File: src/rtl/booth_pkg.sv
// Shared definitions for the Booth multiplier controllers: state codes, opcodes
// and the Booth bit-pair decoder.
package booth_pkg;

  localparam logic [2:0] ST_IDLE    = 3'd0;
  localparam logic [2:0] ST_LOAD    = 3'd1;
  localparam logic [2:0] ST_OPERATE = 3'd2;
  localparam logic [2:0] ST_SHIFT   = 3'd3;
  localparam logic [2:0] ST_DONE    = 3'd4;

  localparam logic [1:0] OP_NONE = 2'b00;
  localparam logic [1:0] OP_ADD  = 2'b01;
  localparam logic [1:0] OP_SUB  = 2'b10;

  // bits = {Q[0], Q_-1}: 01 ends a run of ones (add M), 10 starts one (subtract M)
  function automatic logic [1:0] booth_decode(input logic [1:0] bits);
    case (bits)
      2'b01:   return OP_ADD;
      2'b10:   return OP_SUB;
      default: return OP_NONE;
    endcase
  endfunction

endpackage

File: src/rtl/booth_iter_counter.sv
// Iteration counter for the Booth sequencer: clear, increment, saturate at WIDTH,
// and flag the last iteration (count + 1 == WIDTH).
module booth_iter_counter #(
  parameter  int unsigned WIDTH = 8,
  localparam int unsigned CW    = $clog2(WIDTH + 1)
) (
  input  logic          clk,
  input  logic          Reset,
  input  logic          clr,
  input  logic          inc,
  output logic [CW-1:0] count,
  output logic          tc
);

  localparam logic [CW-1:0] FULL = CW'(WIDTH);
  localparam logic [CW-1:0] LAST = CW'(WIDTH - 1);

  always_ff @(posedge clk) begin
    if (Reset || clr)
      count <= '0;
    else if (inc && (count != FULL))
      count <= count + CW'(1);
  end

  assign tc = (count == LAST);

endmodule

File: src/rtl/booth_seq_ctrl.sv
// Sequencing FSM for the radix-2 Booth multiplier datapath: Load, then WIDTH
// Operate/Shift pairs, then Ready held until the next Start.
module booth_seq_ctrl
  import booth_pkg::*;
#(
  parameter  int unsigned WIDTH = 8,
  localparam int unsigned CW    = $clog2(WIDTH + 1)
) (
  input  logic          clk,
  input  logic          Reset,
  input  logic          Start,
  input  logic          Abort,
  input  logic [1:0]    BoothBits,
  output logic          Ready,
  output logic          Busy,
  output logic          Load,
  output logic          Operate,
  output logic [1:0]    Op,
  output logic          Shift,
  output logic [CW-1:0] Count
);

  logic [2:0] state;
  logic [2:0] state_nxt;
  logic       tc;
  logic       cnt_clr;
  logic       cnt_inc;

  always_ff @(posedge clk) begin
    if (Reset)
      state <= ST_IDLE;
    else
      state <= state_nxt;
  end

  always_comb begin
    state_nxt = state;
    case (state)
      ST_IDLE:    if (Start) state_nxt = ST_LOAD;
      ST_LOAD:    state_nxt = Abort ? ST_IDLE : ST_OPERATE;
      ST_OPERATE: state_nxt = Abort ? ST_IDLE : ST_SHIFT;
      ST_SHIFT:   state_nxt = Abort ? ST_IDLE : (tc ? ST_DONE : ST_OPERATE);
      ST_DONE:    if (Start) state_nxt = ST_LOAD;
      default:    state_nxt = ST_IDLE;
    endcase
  end

  assign Busy    = (state == ST_LOAD) || (state == ST_OPERATE) || (state == ST_SHIFT);
  assign Ready   = (state == ST_DONE);
  assign Load    = (state == ST_LOAD);
  assign Operate = (state == ST_OPERATE);
  assign Shift   = (state == ST_SHIFT);
  assign Op      = Operate ? booth_decode(BoothBits) : OP_NONE;

  // Abort clears the count together with the return to IDLE
  assign cnt_clr = Load || (Busy && Abort);
  assign cnt_inc = Shift && !Abort;

  booth_iter_counter #(.WIDTH(WIDTH)) u_cnt (
    .clk   (clk),
    .Reset (Reset),
    .clr   (cnt_clr),
    .inc   (cnt_inc),
    .count (Count),
    .tc    (tc)
  );

endmodule
File: config.mk
export PLATFORM = ihp-sg13g2
export DESIGN_NAME = booth_seq_ctrl
export DESIGN_NICKNAME = d
export VERILOG_FILES = /design/src/rtl/booth_pkg.sv /design/src/rtl/booth_iter_counter.sv /design/src/rtl/booth_seq_ctrl.sv
export SDC_FILE = /design/constraint.sdc
export NUM_CORES = 1
export LEC_CHECK = 0
export BUFFER_PORTS_ARGS = -buffer_cell sg13g2_buf_2
export CORE_AREA = 25 25 88 91
export CTS_BUF_LIST = sg13g2_buf_16
export DETAILED_ROUTE_END_ITERATION = 10
export DIE_AREA = 0 0 113 116
export MAX_ROUTING_LAYER = Metal4
export PLACE_DENSITY = 0.38
export SETUP_SLACK_MARGIN = 0.4
export SYNTH_ARGS = -nofsm -noshare
export SYNTH_HDL_FRONTEND = slang
export SYNTH_HIERARCHICAL = 1
export SYNTH_SLANG_ARGS = --single-unit
File: constraint.sdc
create_clock -name clk -period 3.75 [get_ports clk]
set_clock_uncertainty 0.15 [all_clocks]
set_input_delay 0.5625 -clock clk [delete_from_list [all_inputs] [get_ports clk]]
set_output_delay 0.5625 -clock clk [all_outputs]
set_load 0.01 [all_outputs]
* Word level (Yosys, flattened, before mapping)
Cells that the tools add are included.
** Word-level totals
- Flip-flop bits (word level) :: 7
- Input bits :: 6
- Output and inout bits :: 11
- Word-level logic and storage cells :: 30
** Operators by class
- $add $sub $neg :: 1
- Eq/ne operators :: 9
- Multiplexer cells :: 8
- Reductions and logical operators :: 10
** Operators with widths (number)
- $pmux W3 S4 :: 1
- $mux W3 :: 3
- $eq A3 B2 Y1 const B :: 2
- $mux W2 :: 3
- $add A4 B1 Y4 const B :: 1
- $eq A4 B3 Y1 const B :: 1
- $logic_or A1 B1 Y1 :: 4
- $ne A4 B4 Y1 const B :: 1
- $pmux W2 S2 :: 1
- $eq A3 B1 Y1 const B :: 1
- $eq A3 B3 Y1 const B :: 1
- $logic_and A1 B1 Y1 :: 3
- $logic_not A3 Y1 :: 1
- $eq A2 B1 Y1 const B :: 1
- $eq A2 B2 Y1 const B :: 1
- $ne A2 B1 Y1 const B :: 1
- $reduce_or A2 Y1 :: 1
- $logic_not A1 Y1 :: 1

* Logic depth before layout (Yosys ltp)
Gate-level depths: netlist (run 1).
- Depth in word-level cells :: 6
- Mapped depth :: 6
- Depth with buffers taken out :: 6

* Cells and area by module
The synthesis (run 1) kept the hierarchy.
** Modules (own cells, without submodules)
- booth_seq_ctrl :: times used 1, area an instance 388.2 um^2, cells an instance 29
- booth_iter_counter :: times used 1, area an instance 364.7 um^2, cells an instance 21

* Least setup slack after synthesis (run 1)
Ideal clock, no wire load.
- Path type :: input to output
- From :: input BoothBits[0]
- To :: output Op[0]
- Arrival time :: 0.806 ns
- Path slack :: 2.232 ns
- Required time :: 3.037 ns
- Stages :: 2
- Path through :: inv_1 -> nor4_1
** On the way
- Longest elaborated chain between the ends :: 3
- Elaborated cells on any way between the ends :: 4
** Ends and longest elaborated chain
- start: declaration :: line booth_seq_ctrl.sv:13 : input logic [1:0] BoothBits,
- $eq A2 B2 Y1 / $eq A2 B1 Y1 (equally long branches) :: line booth_pkg.sv:17 : case (bits)
- $pmux W2 S2 (*) :: line booth_pkg.sv:17
- $mux W2 (*) :: line booth_seq_ctrl.sv:53 : assign Op = Operate ? booth_decode(BoothBits) : OP_NONE;
- end: declaration :: line booth_seq_ctrl.sv:18 : output logic [1:0] Op,
Mark *: on every way between the ends. The rest lies on a longest branch, timed or not.

* Worst setup path after layout (run 1)
Same ends and word-level chain as after synthesis.

==> results.md, run 1 <==
- Run status: finished, final reports clean
- Die W: 113 µm
- Largest area contributor in the netlist: dfrbpq_1
- Worst slew pin tran: 309 ps
- Initial core utilization: 18.8%
- CP max stage delay: 160 ps
- Cell Chain, Critical Path: buf_2 -> inv_1 -> nor4_1 -> buf_2
- Hpwl dp: 1470 µm
- IR drop worst, VDD: 0.967 mV
- Clock buffer count from CTS: 3
- WL/cell: 23.3 µm
- Post-synthesis mux area share: 0%
- Share of the synthesized area in the top cell type: 45.5%
- Min Tclk post-route: 1660 ps
- Post-DR vias/cell: 5.36
- H-tree depth: 1
- # rows: 17
- RSZ-0062 raised after global routing: no
- Most used DFF post-synth: dfrbpq_1
- Worst Hold Class: flip-flop to flip-flop
- Switching part of the total: 14.1%
- CP dominant cell by count: buf_2
- Slew headroom: 87.7%
- Reported net switching power: 0.0369 mW
- Xor-xnor portion of the synthesized cell area: 5.78%
- Critical Path Source Type: input pin
- Final Cycle Share: 44.2%
- ANT cells: 0
- Die Y: 116 µm
- Clk Tree Root Cell: buf_16
- Die area: 13,100 µm²
- Initial antenna violation count: 0
- Post-synthesis cell count: 50
- CTS tree: done
- Vias in the first global route: 387
- Worst path depth: 4
- Leak Pwr: 185 nW
- First-pass iteration count of the detailed router: 4
- Routed Antenna Nets: 0
- R2R setup slack: 2440 ps
- Inst Count DP: 71
- Synth unique cells: 21
- Max-fanout violation count: 0
- Register share of total power: 39.8%
- Compound-Gate Fraction of Synth Area: 5.78%
- Total Wirelength: 1750 µm
- Setup violators final: 0
- Maxcap violations: 0
- Worst setup path startpoint: BoothBits[0]
- Clock Power Share: 56.0%
- Syn Area/Cell: 15.1 µm²
- Tap cells: 0
- IO Count: 17
- Worst Path Max Fanout: 2
- CP endpoint: Op[0]
- Residual DRC: 0
- Largest net degree at the start of global routing: 9
- Worst path top cell family by delay: buffers and inverters
- Final Util: 26.8%
- Data required, critical path: 3040 ps
- RD Place Congestion: 0.674
- Top-count cell post-synth: dfrbpq_1
- Worst r2r src: state[2]$_SDFFE_PP0P_
- TNS Setup: 0 ps
- Pins Over Slew Limit: 0
- Buf/Inv on CP: 3
- Worst R2R End: u_cnt/count[3]$_SDFFE_PP0P_
- Worst-path clk slew: 20 ps
- Endpoints failing hold: 0
- F_max: 603 MHz
- Core Footprint: 4010 µm²
- CTS max path bufs: 2
- CP Class: input pin to primary output
- Ranking of synthesized cells by area: dfrbpq_1 46%, and2_1 6.0%, nor2_1 5.8%
- Share of cells above drive strength 1: 30.7%
- Remaining global-route overflow: 0
- Simple-gate share of the synthesized area: 38.1%
- Cell Int Power: 0.224 mW
- First DRT Iteration DRCs: 22
- Final nets: 82
- R2r worst-path depth: 5
- Syn. warnings: 4
- Seq/Total Area, Yosys: 45.5%
- First-pass GRT wire length: 2650 µm
- Crit. End Element: primary output
- CP Data Arrival Time: 940 ps
- CTS sink cnt: 7
- #FFs+latches synth: 7
- Commonest cells in the netlist: 7 x dfrbpq_1, 6 x nor2_1, 5 x and2_1
- Crit path max-delay cell type: nor4_1
- PD cells: 243 nW/µm²
- Total GRT Usage: 2.69%
- Clock latency on the worst-skew pair: 120 ps
- # Post-CTS Setup Buffers: 0
- Post-Syn Area: 753 µm²
- Fillcell total: 297
- Comb pwr share: 4.2%
- Hold_buf cts: 0
- Main combinational cell family by area after synthesis: simple AND/OR/NAND/NOR gates
- Area delta synth->final: 42.9%
- IO buf count: 16
- Fin cells: 75
- Post-CTS sizing: 0
- Via Count: 402
[per-stage QoR]
stage                     instance area, µm²  total power [mW]  hold WS [ps]  setup WS [ps]
after floorplan                          789             0.110           171           2230
final                                   1080             0.261           218           2090
after detailed placement                 934             0.116           219           2090
after global routing                    1080             0.269           261           2030
after global placement                   934             0.116           226           2130
after CTS                               1080             0.264           224           2080
[cell type report]
type / instances / area [µm²] / area share, %
Clock buffer: 3 / 136 / 12.6
Multi-Input combinational cell: 37 / 374 / 34.7
Tie cell: 7 / 50.8 / 4.72
Clock inverter: 1 / 5.44 / 0.506
Inverter: 4 / 21.8 / 2.02
Timing Repair Buffer: 16 / 145 / 13.5
Sequential cell: 7 / 343 / 31.9
[power groups by stage]
stage,sequential [mW],combinational (mW),clock (mW)
finish,0.104,0.0110,0.146
global route,0.104,0.0127,0.152
CTS,0.104,0.0113,0.149
detailed placement,0.105,0.0112,0
global placement,0.105,0.0111,0
floorplan,0.104,0.00583,0
[registers in the layout (all words and copies together), names as in the netlist]
register and flops:
state 3, u_cnt/count 4
[cells in the final DEF, fill, tap and decap left out]
cell type,instances
buf_2,16
dfrbpq_1,7
tiehi,7
nor2_1,6
inv_1,5
and2_1,5
nor3_1,3
nand3_1,3
buf_16,3
xnor2_1,3
nor2_2,2
nor4_1,2
nor2b_1,2
nand4_1,2
nand2b_2,1
and3_1,1
nor2b_2,1
nand3b_1,1
a21oi_1,1
a22oi_1,1
o21ai_1,1
a221oi_1,1
nand2_1,1
[worst min path at each step]
| stage | from | end | slack (ps) | depth (start not counted) |
|---|---|---|---|---|
| global route | state[0]$_SDFFE_PP0P_ | state[0]$_SDFFE_PP0P_ | 260 | 1 |
| floorplan | state[0]$_SDFFE_PP0P_ | state[0]$_SDFFE_PP0P_ | 170 | 1 |
| detailed placement | state[0]$_SDFFE_PP0P_ | state[0]$_SDFFE_PP0P_ | 220 | 1 |
| finish | state[0]$_SDFFE_PP0P_ | state[0]$_SDFFE_PP0P_ | 220 | 1 |
| CTS | state[0]$_SDFFE_PP0P_ | state[0]$_SDFFE_PP0P_ | 220 | 1 |
| global placement | state[0]$_SDFFE_PP0P_ | state[0]$_SDFFE_PP0P_ | 230 | 1 |
[kinds of logic after synthesis]
logic type      Yosys count
compound gates            4
xor+xnor                  3
buf+inv                   4
flops                     7
other cells               2
simple gates             30
[metal layers]
layer	vias up	part of all wire [%]	wire length [µm]	global-route usage (%)
Metal4	0	0.17	3	0
Metal2	180	44	767	4.15
Metal1	220	-	-	-
Metal5	-	0	0	-
Metal3	2	56	976	3.67
Power figures use the tool's default switching activity.
==> run 2: changes to the inputs <==
--- a/config.mk
+++ b/config.mk
@@ -5,13 +5,14 @@
 export SDC_FILE = /design/constraint.sdc
 export NUM_CORES = 1
 export LEC_CHECK = 0
+export ABC_AREA = 1
 export BUFFER_PORTS_ARGS = -buffer_cell sg13g2_buf_2
 export CORE_AREA = 25 25 88 91
 export CTS_BUF_LIST = sg13g2_buf_16
 export DETAILED_ROUTE_END_ITERATION = 10
 export DIE_AREA = 0 0 113 116
 export MAX_ROUTING_LAYER = Metal4
-export PLACE_DENSITY = 0.38
+export PLACE_DENSITY = 0.39
 export SETUP_SLACK_MARGIN = 0.4
 export SYNTH_ARGS = -nofsm -noshare
 export SYNTH_HDL_FRONTEND = slang
==> constraint.sdc (replaced) <==
create_clock -name clk -period 1.7 [get_ports clk]
set_clock_uncertainty 0.15 [all_clocks]
set_input_delay 0.255 -clock clk [delete_from_list [all_inputs] [get_ports clk]]
set_output_delay 0.255 -clock clk [all_outputs]
set_load 0.01 [all_outputs]
==> results.md, run 2 <==
- Worst r2r src: state[1]$_SDFFE_PP0P_ (was state[2]$_SDFFE_PP0P_)
- Initial antenna violation count: 0 (unchanged)
- Switching part of the total: 14.7% (was 14.1%)
- Worst path top cell family by delay: simple AND/OR/NAND/NOR gates (was buffers and inverters)
- H-tree depth: 1 (unchanged)
- CP Data Arrival Time: 760 ps (was 940 ps)
- Post-DR vias/cell: 4.86 (was 5.36)
- Final nets: 88 (was 82)
- First-pass iteration count of the detailed router: 4 (unchanged)
- Worst Hold Class: input pin to flip-flop (was flip-flop to flip-flop)
- Hold Path Cell Cnt: 2 (was 1)
- Remaining global-route overflow: 0 (unchanged)
- Total GRT Usage: 2.56% (was 2.69%)
- Die Y: 116 µm (unchanged)
- Cell Int Power: 0.500 mW (was 0.224 mW)
- Commonest cells in the netlist: 9 x nor2_1, 7 x dfrbpq_1 (was 7 x dfrbpq_1, 6 x nor2_1, 5 x and2_1)
- F_max: 861 MHz
- Endpoints failing hold: 0 (unchanged)
- R2r worst-path depth: 7 (was 5)
- Tap cells: 0 (unchanged)
- Worst path depth: 4 (unchanged)
- TNS Setup: 0 ps (unchanged)
- CP Class: flip-flop to primary output (was input pin to primary output)
- Synth unique cells: 18 (was 21)
- Slew headroom: 93.8% (was 87.7%)
- Largest net degree at the start of global routing: 9 (unchanged)
- Fillcell total: 288 (was 297)
- Largest area contributor in the netlist: dfrbpq_1 (unchanged)
- Comb pwr share: 6.1% (was 4.2%)
- First-pass GRT wire length: 2490 µm (was 2650 µm)
- GRT Max-Usage Layer: Metal3 (was Metal2)
- Crit. End Element: primary output (unchanged)
- Worst slew pin tran: 156 ps (was 309 ps)
- #FFs+latches synth: 7 (unchanged)
- Dpl ws: 499 ps (was 2090 ps)
- R2R setup slack: 540 ps (was 2440 ps)
- Share of cells above drive strength 1: 34.6% (was 30.7%)
- Most used DFF post-synth: dfrbpq_1 (unchanged)
- Data required, critical path: 1290 ps (was 3040 ps)
- IR drop worst, VDD: 5.55 mV (was 0.967 mV)
- ANT cells: 0 (unchanged)
- Seq/Total Area, Yosys: 44.1% (was 45.5%)
- PD cells: 533 nW/µm² (was 243 nW/µm²)
- Crit path max-delay cell type: dfrbpq_1 (was nor4_1)
- Leak Pwr: 184 nW (was 185 nW)
- Max reg flops: 4 (unchanged)
- Max-fanout violation count: 0 (unchanged)
- Hold_buf cts: 0 (unchanged)
- Final Cycle Share: 68.4%
- Clock latency on the worst-skew pair: 120 ps (about the same)
- WHS Endpoint: state[2]$_SDFFE_PP0P_ (was state[0]$_SDFFE_PP0P_)
- HP Start: Reset (was state[0]$_SDFFE_PP0P_)
- # rows: 17 (unchanged)
- Die area: 13,100 µm² (unchanged)
- CTS tree: done (unchanged)
- Register share of total power: 39.4% (was 39.8%)
- Metal4 GRT Util: 0% (unchanged)
- Cell Chain, Critical Path: nor3_2 -> nand2_1 -> nor2_1 -> buf_2 (was buf_2 -> inv_1 -> nor4_1 -> buf_2)
- Metal2 Use GR: 3.69% (was 4.15%)
- Top reg by flops: u_cnt/count (unchanged)
- First DRT Iteration DRCs: 13 (was 22)
- Commonest non-fill, non-tap cell in the layout: buf_2 (unchanged)
- IO Count: 17 (unchanged)
- Share of the synthesized area in the top cell type: 44.1% (was 45.5%)
- Maxcap violations: 0 (unchanged)
- Vias in the first global route: 430 (was 387)
- Fin worst setup slack: 538 ps (was 2090 ps)
- RSZ-0062 raised after global routing: no (unchanged)
- IO buf count: 16 (unchanged)
- Area delta synth->final: 41.5% (was 42.9%)
- RD Place Congestion: 0.671 (was 0.674)
- Clock Power Share: 54.5% (was 56.0%)
- Metal3 Resource Use GR: 3.70% (was 3.67%)
- Setup violators final: 0 (unchanged)
- CP max stage delay: 240 ps (was 160 ps)
- Hpwl dp: 1380 µm (was 1470 µm)
- Critical Path Source Type: flip-flop (was input pin)
- Post-Syn Area: 778 µm² (was 753 µm²)
- Pins Over Slew Limit: 0 (unchanged)
- CTS sink cnt: 7 (unchanged)
- Buf/Inv on CP: 1 (was 3)
- Run status: finished, final reports clean (unchanged)
- Ranking of synthesized cells by area: dfrbpq_1 44%, nor2_1 8.4%, a21oi_1 5.8% (was dfrbpq_1 46%, and2_1 6.0%, nor2_1 5.8%)
- Residual DRC: 0 (unchanged)
- Clock buffer count from CTS: 3 (unchanged)
- Via Count: 394 (was 402)
- Routed Antenna Nets: 0 (unchanged)
- Worst R2R End: u_cnt/count[3]$_SDFFE_PP0P_ (unchanged)
- Total Wirelength: 1640 µm (was 1750 µm)
- Worst-path clk slew: 20 ps (about the same)
- Syn. warnings: 4 (unchanged)
- Syn Area/Cell: 13.9 µm² (was 15.1 µm²)
- Overall Power: 0.587 mW (was 0.261 mW)
- Core Footprint: 4010 µm² (unchanged)
- Post-synthesis cell count: 56 (was 50)
- Largest regs: u_cnt/count (4), state (3) (unchanged)
- Min Tclk post-route: 1160 ps
- Initial core utilization: 19.4% (was 18.8%)
- Post-CTS sizing: 0 (unchanged)
- Most frequent cells in the layout: 16 x buf_2, 9 x nor2_1, 7 x dfrbpq_1, 7 x tiehi, 6 x inv_1 (was 16 x buf_2, 7 x dfrbpq_1, 7 x tiehi, 6 x nor2_1)
- CTS max path bufs: 2 (unchanged)
- WL/cell: 20.3 µm (was 23.3 µm)
- Top-count cell post-synth: nor2_1 (was dfrbpq_1)
- Reported net switching power: 0.0864 mW (was 0.0369 mW)
- # Post-CTS Setup Buffers: 0 (unchanged)
- Worst Path Max Fanout: 8 (was 2)
- Clk Tree Root Cell: buf_16 (unchanged)
- Die W: 113 µm (unchanged)
[run 2: power by group through the flow]
stage / Combinational [mW] / Sequential (mW) / Clock, mW
3_5_place_dp: 0.0357 / 0.233 / 0
3_3_place_gp: 0.0357 / 0.233 / 0
2_1_floorplan: 0.0212 / 0.232 / 0
5_1_grt: 0.0402 / 0.232 / 0.332
6_report: 0.0356 / 0.231 / 0.320
4_1_cts: 0.0360 / 0.231 / 0.326
[run 2: worst max path at each step]
| stage | start | end |
|---|---|---|
| floorplan | state[1]$_SDFFE_PP0P_ | u_cnt/count[3]$_SDFFE_PP0P_ |
| global placement | Abort | u_cnt/count[3]$_SDFFE_PP0P_ |
| detailed placement | Abort | u_cnt/count[3]$_SDFFE_PP0P_ |
| CTS | state[2]$_SDFFE_PP0P_ | Op[0] |
| global route | state[0]$_SDFFE_PP0P_ | u_cnt/count[3]$_SDFFE_PP0P_ |
| finish | state[2]$_SDFFE_PP0P_ | Op[0] |
[run 2: stage by stage]
stage / cells / hold WS (ps) / util [%] / area [µm²]
finish: 81 / 132 / 27.5 / 1100
CTS: 81 / 131 / 27.5 / 1100
floorplan: 61 / 158 / - / 815
global route: 81 / 145 / 27.5 / 1100
detailed placement: 77 / 165 / 23.9 / 960
global placement: 77 / 164 / 23.9 / 960
[run 2: worst register-to-register path, stage by stage (launching register included)]
cell and delay (ps):
dfrbpq_1 230, inv_4 50, nor2_1 110, and2_1 150, nor2b_2 160, nand2_2 70, nand2b_2 30, nor2b_2 90
[run 2: logic make-up after synthesis]
group	count (synthesis)	synth area share [%]
AND/OR/NAND/NOR	35	41.7
flip-flops	7	44.1
AO/OA/AOI/OAI	6	7.46
buffers and inverters	6	4.90
other	2	1.86
[run 2: metal layers]
layer   routed length (µm)  vias up
Metal1                   -      231
Metal2                 727      163
Metal3                 913        0
Metal4                   0        0
Metal5                   0        -
[run 2: cell type report]
type                    instances  area, µm²  area share, %
multi-input cells              41        383           34.8
flip-flops and latches          7        343           31.1
repair buffers                 16        145           13.2
clock buffers                   3        136           12.4
tie cells                       7       50.8           4.61
inverters                       6       38.1           3.46
clock inverters                 1       5.44          0.494
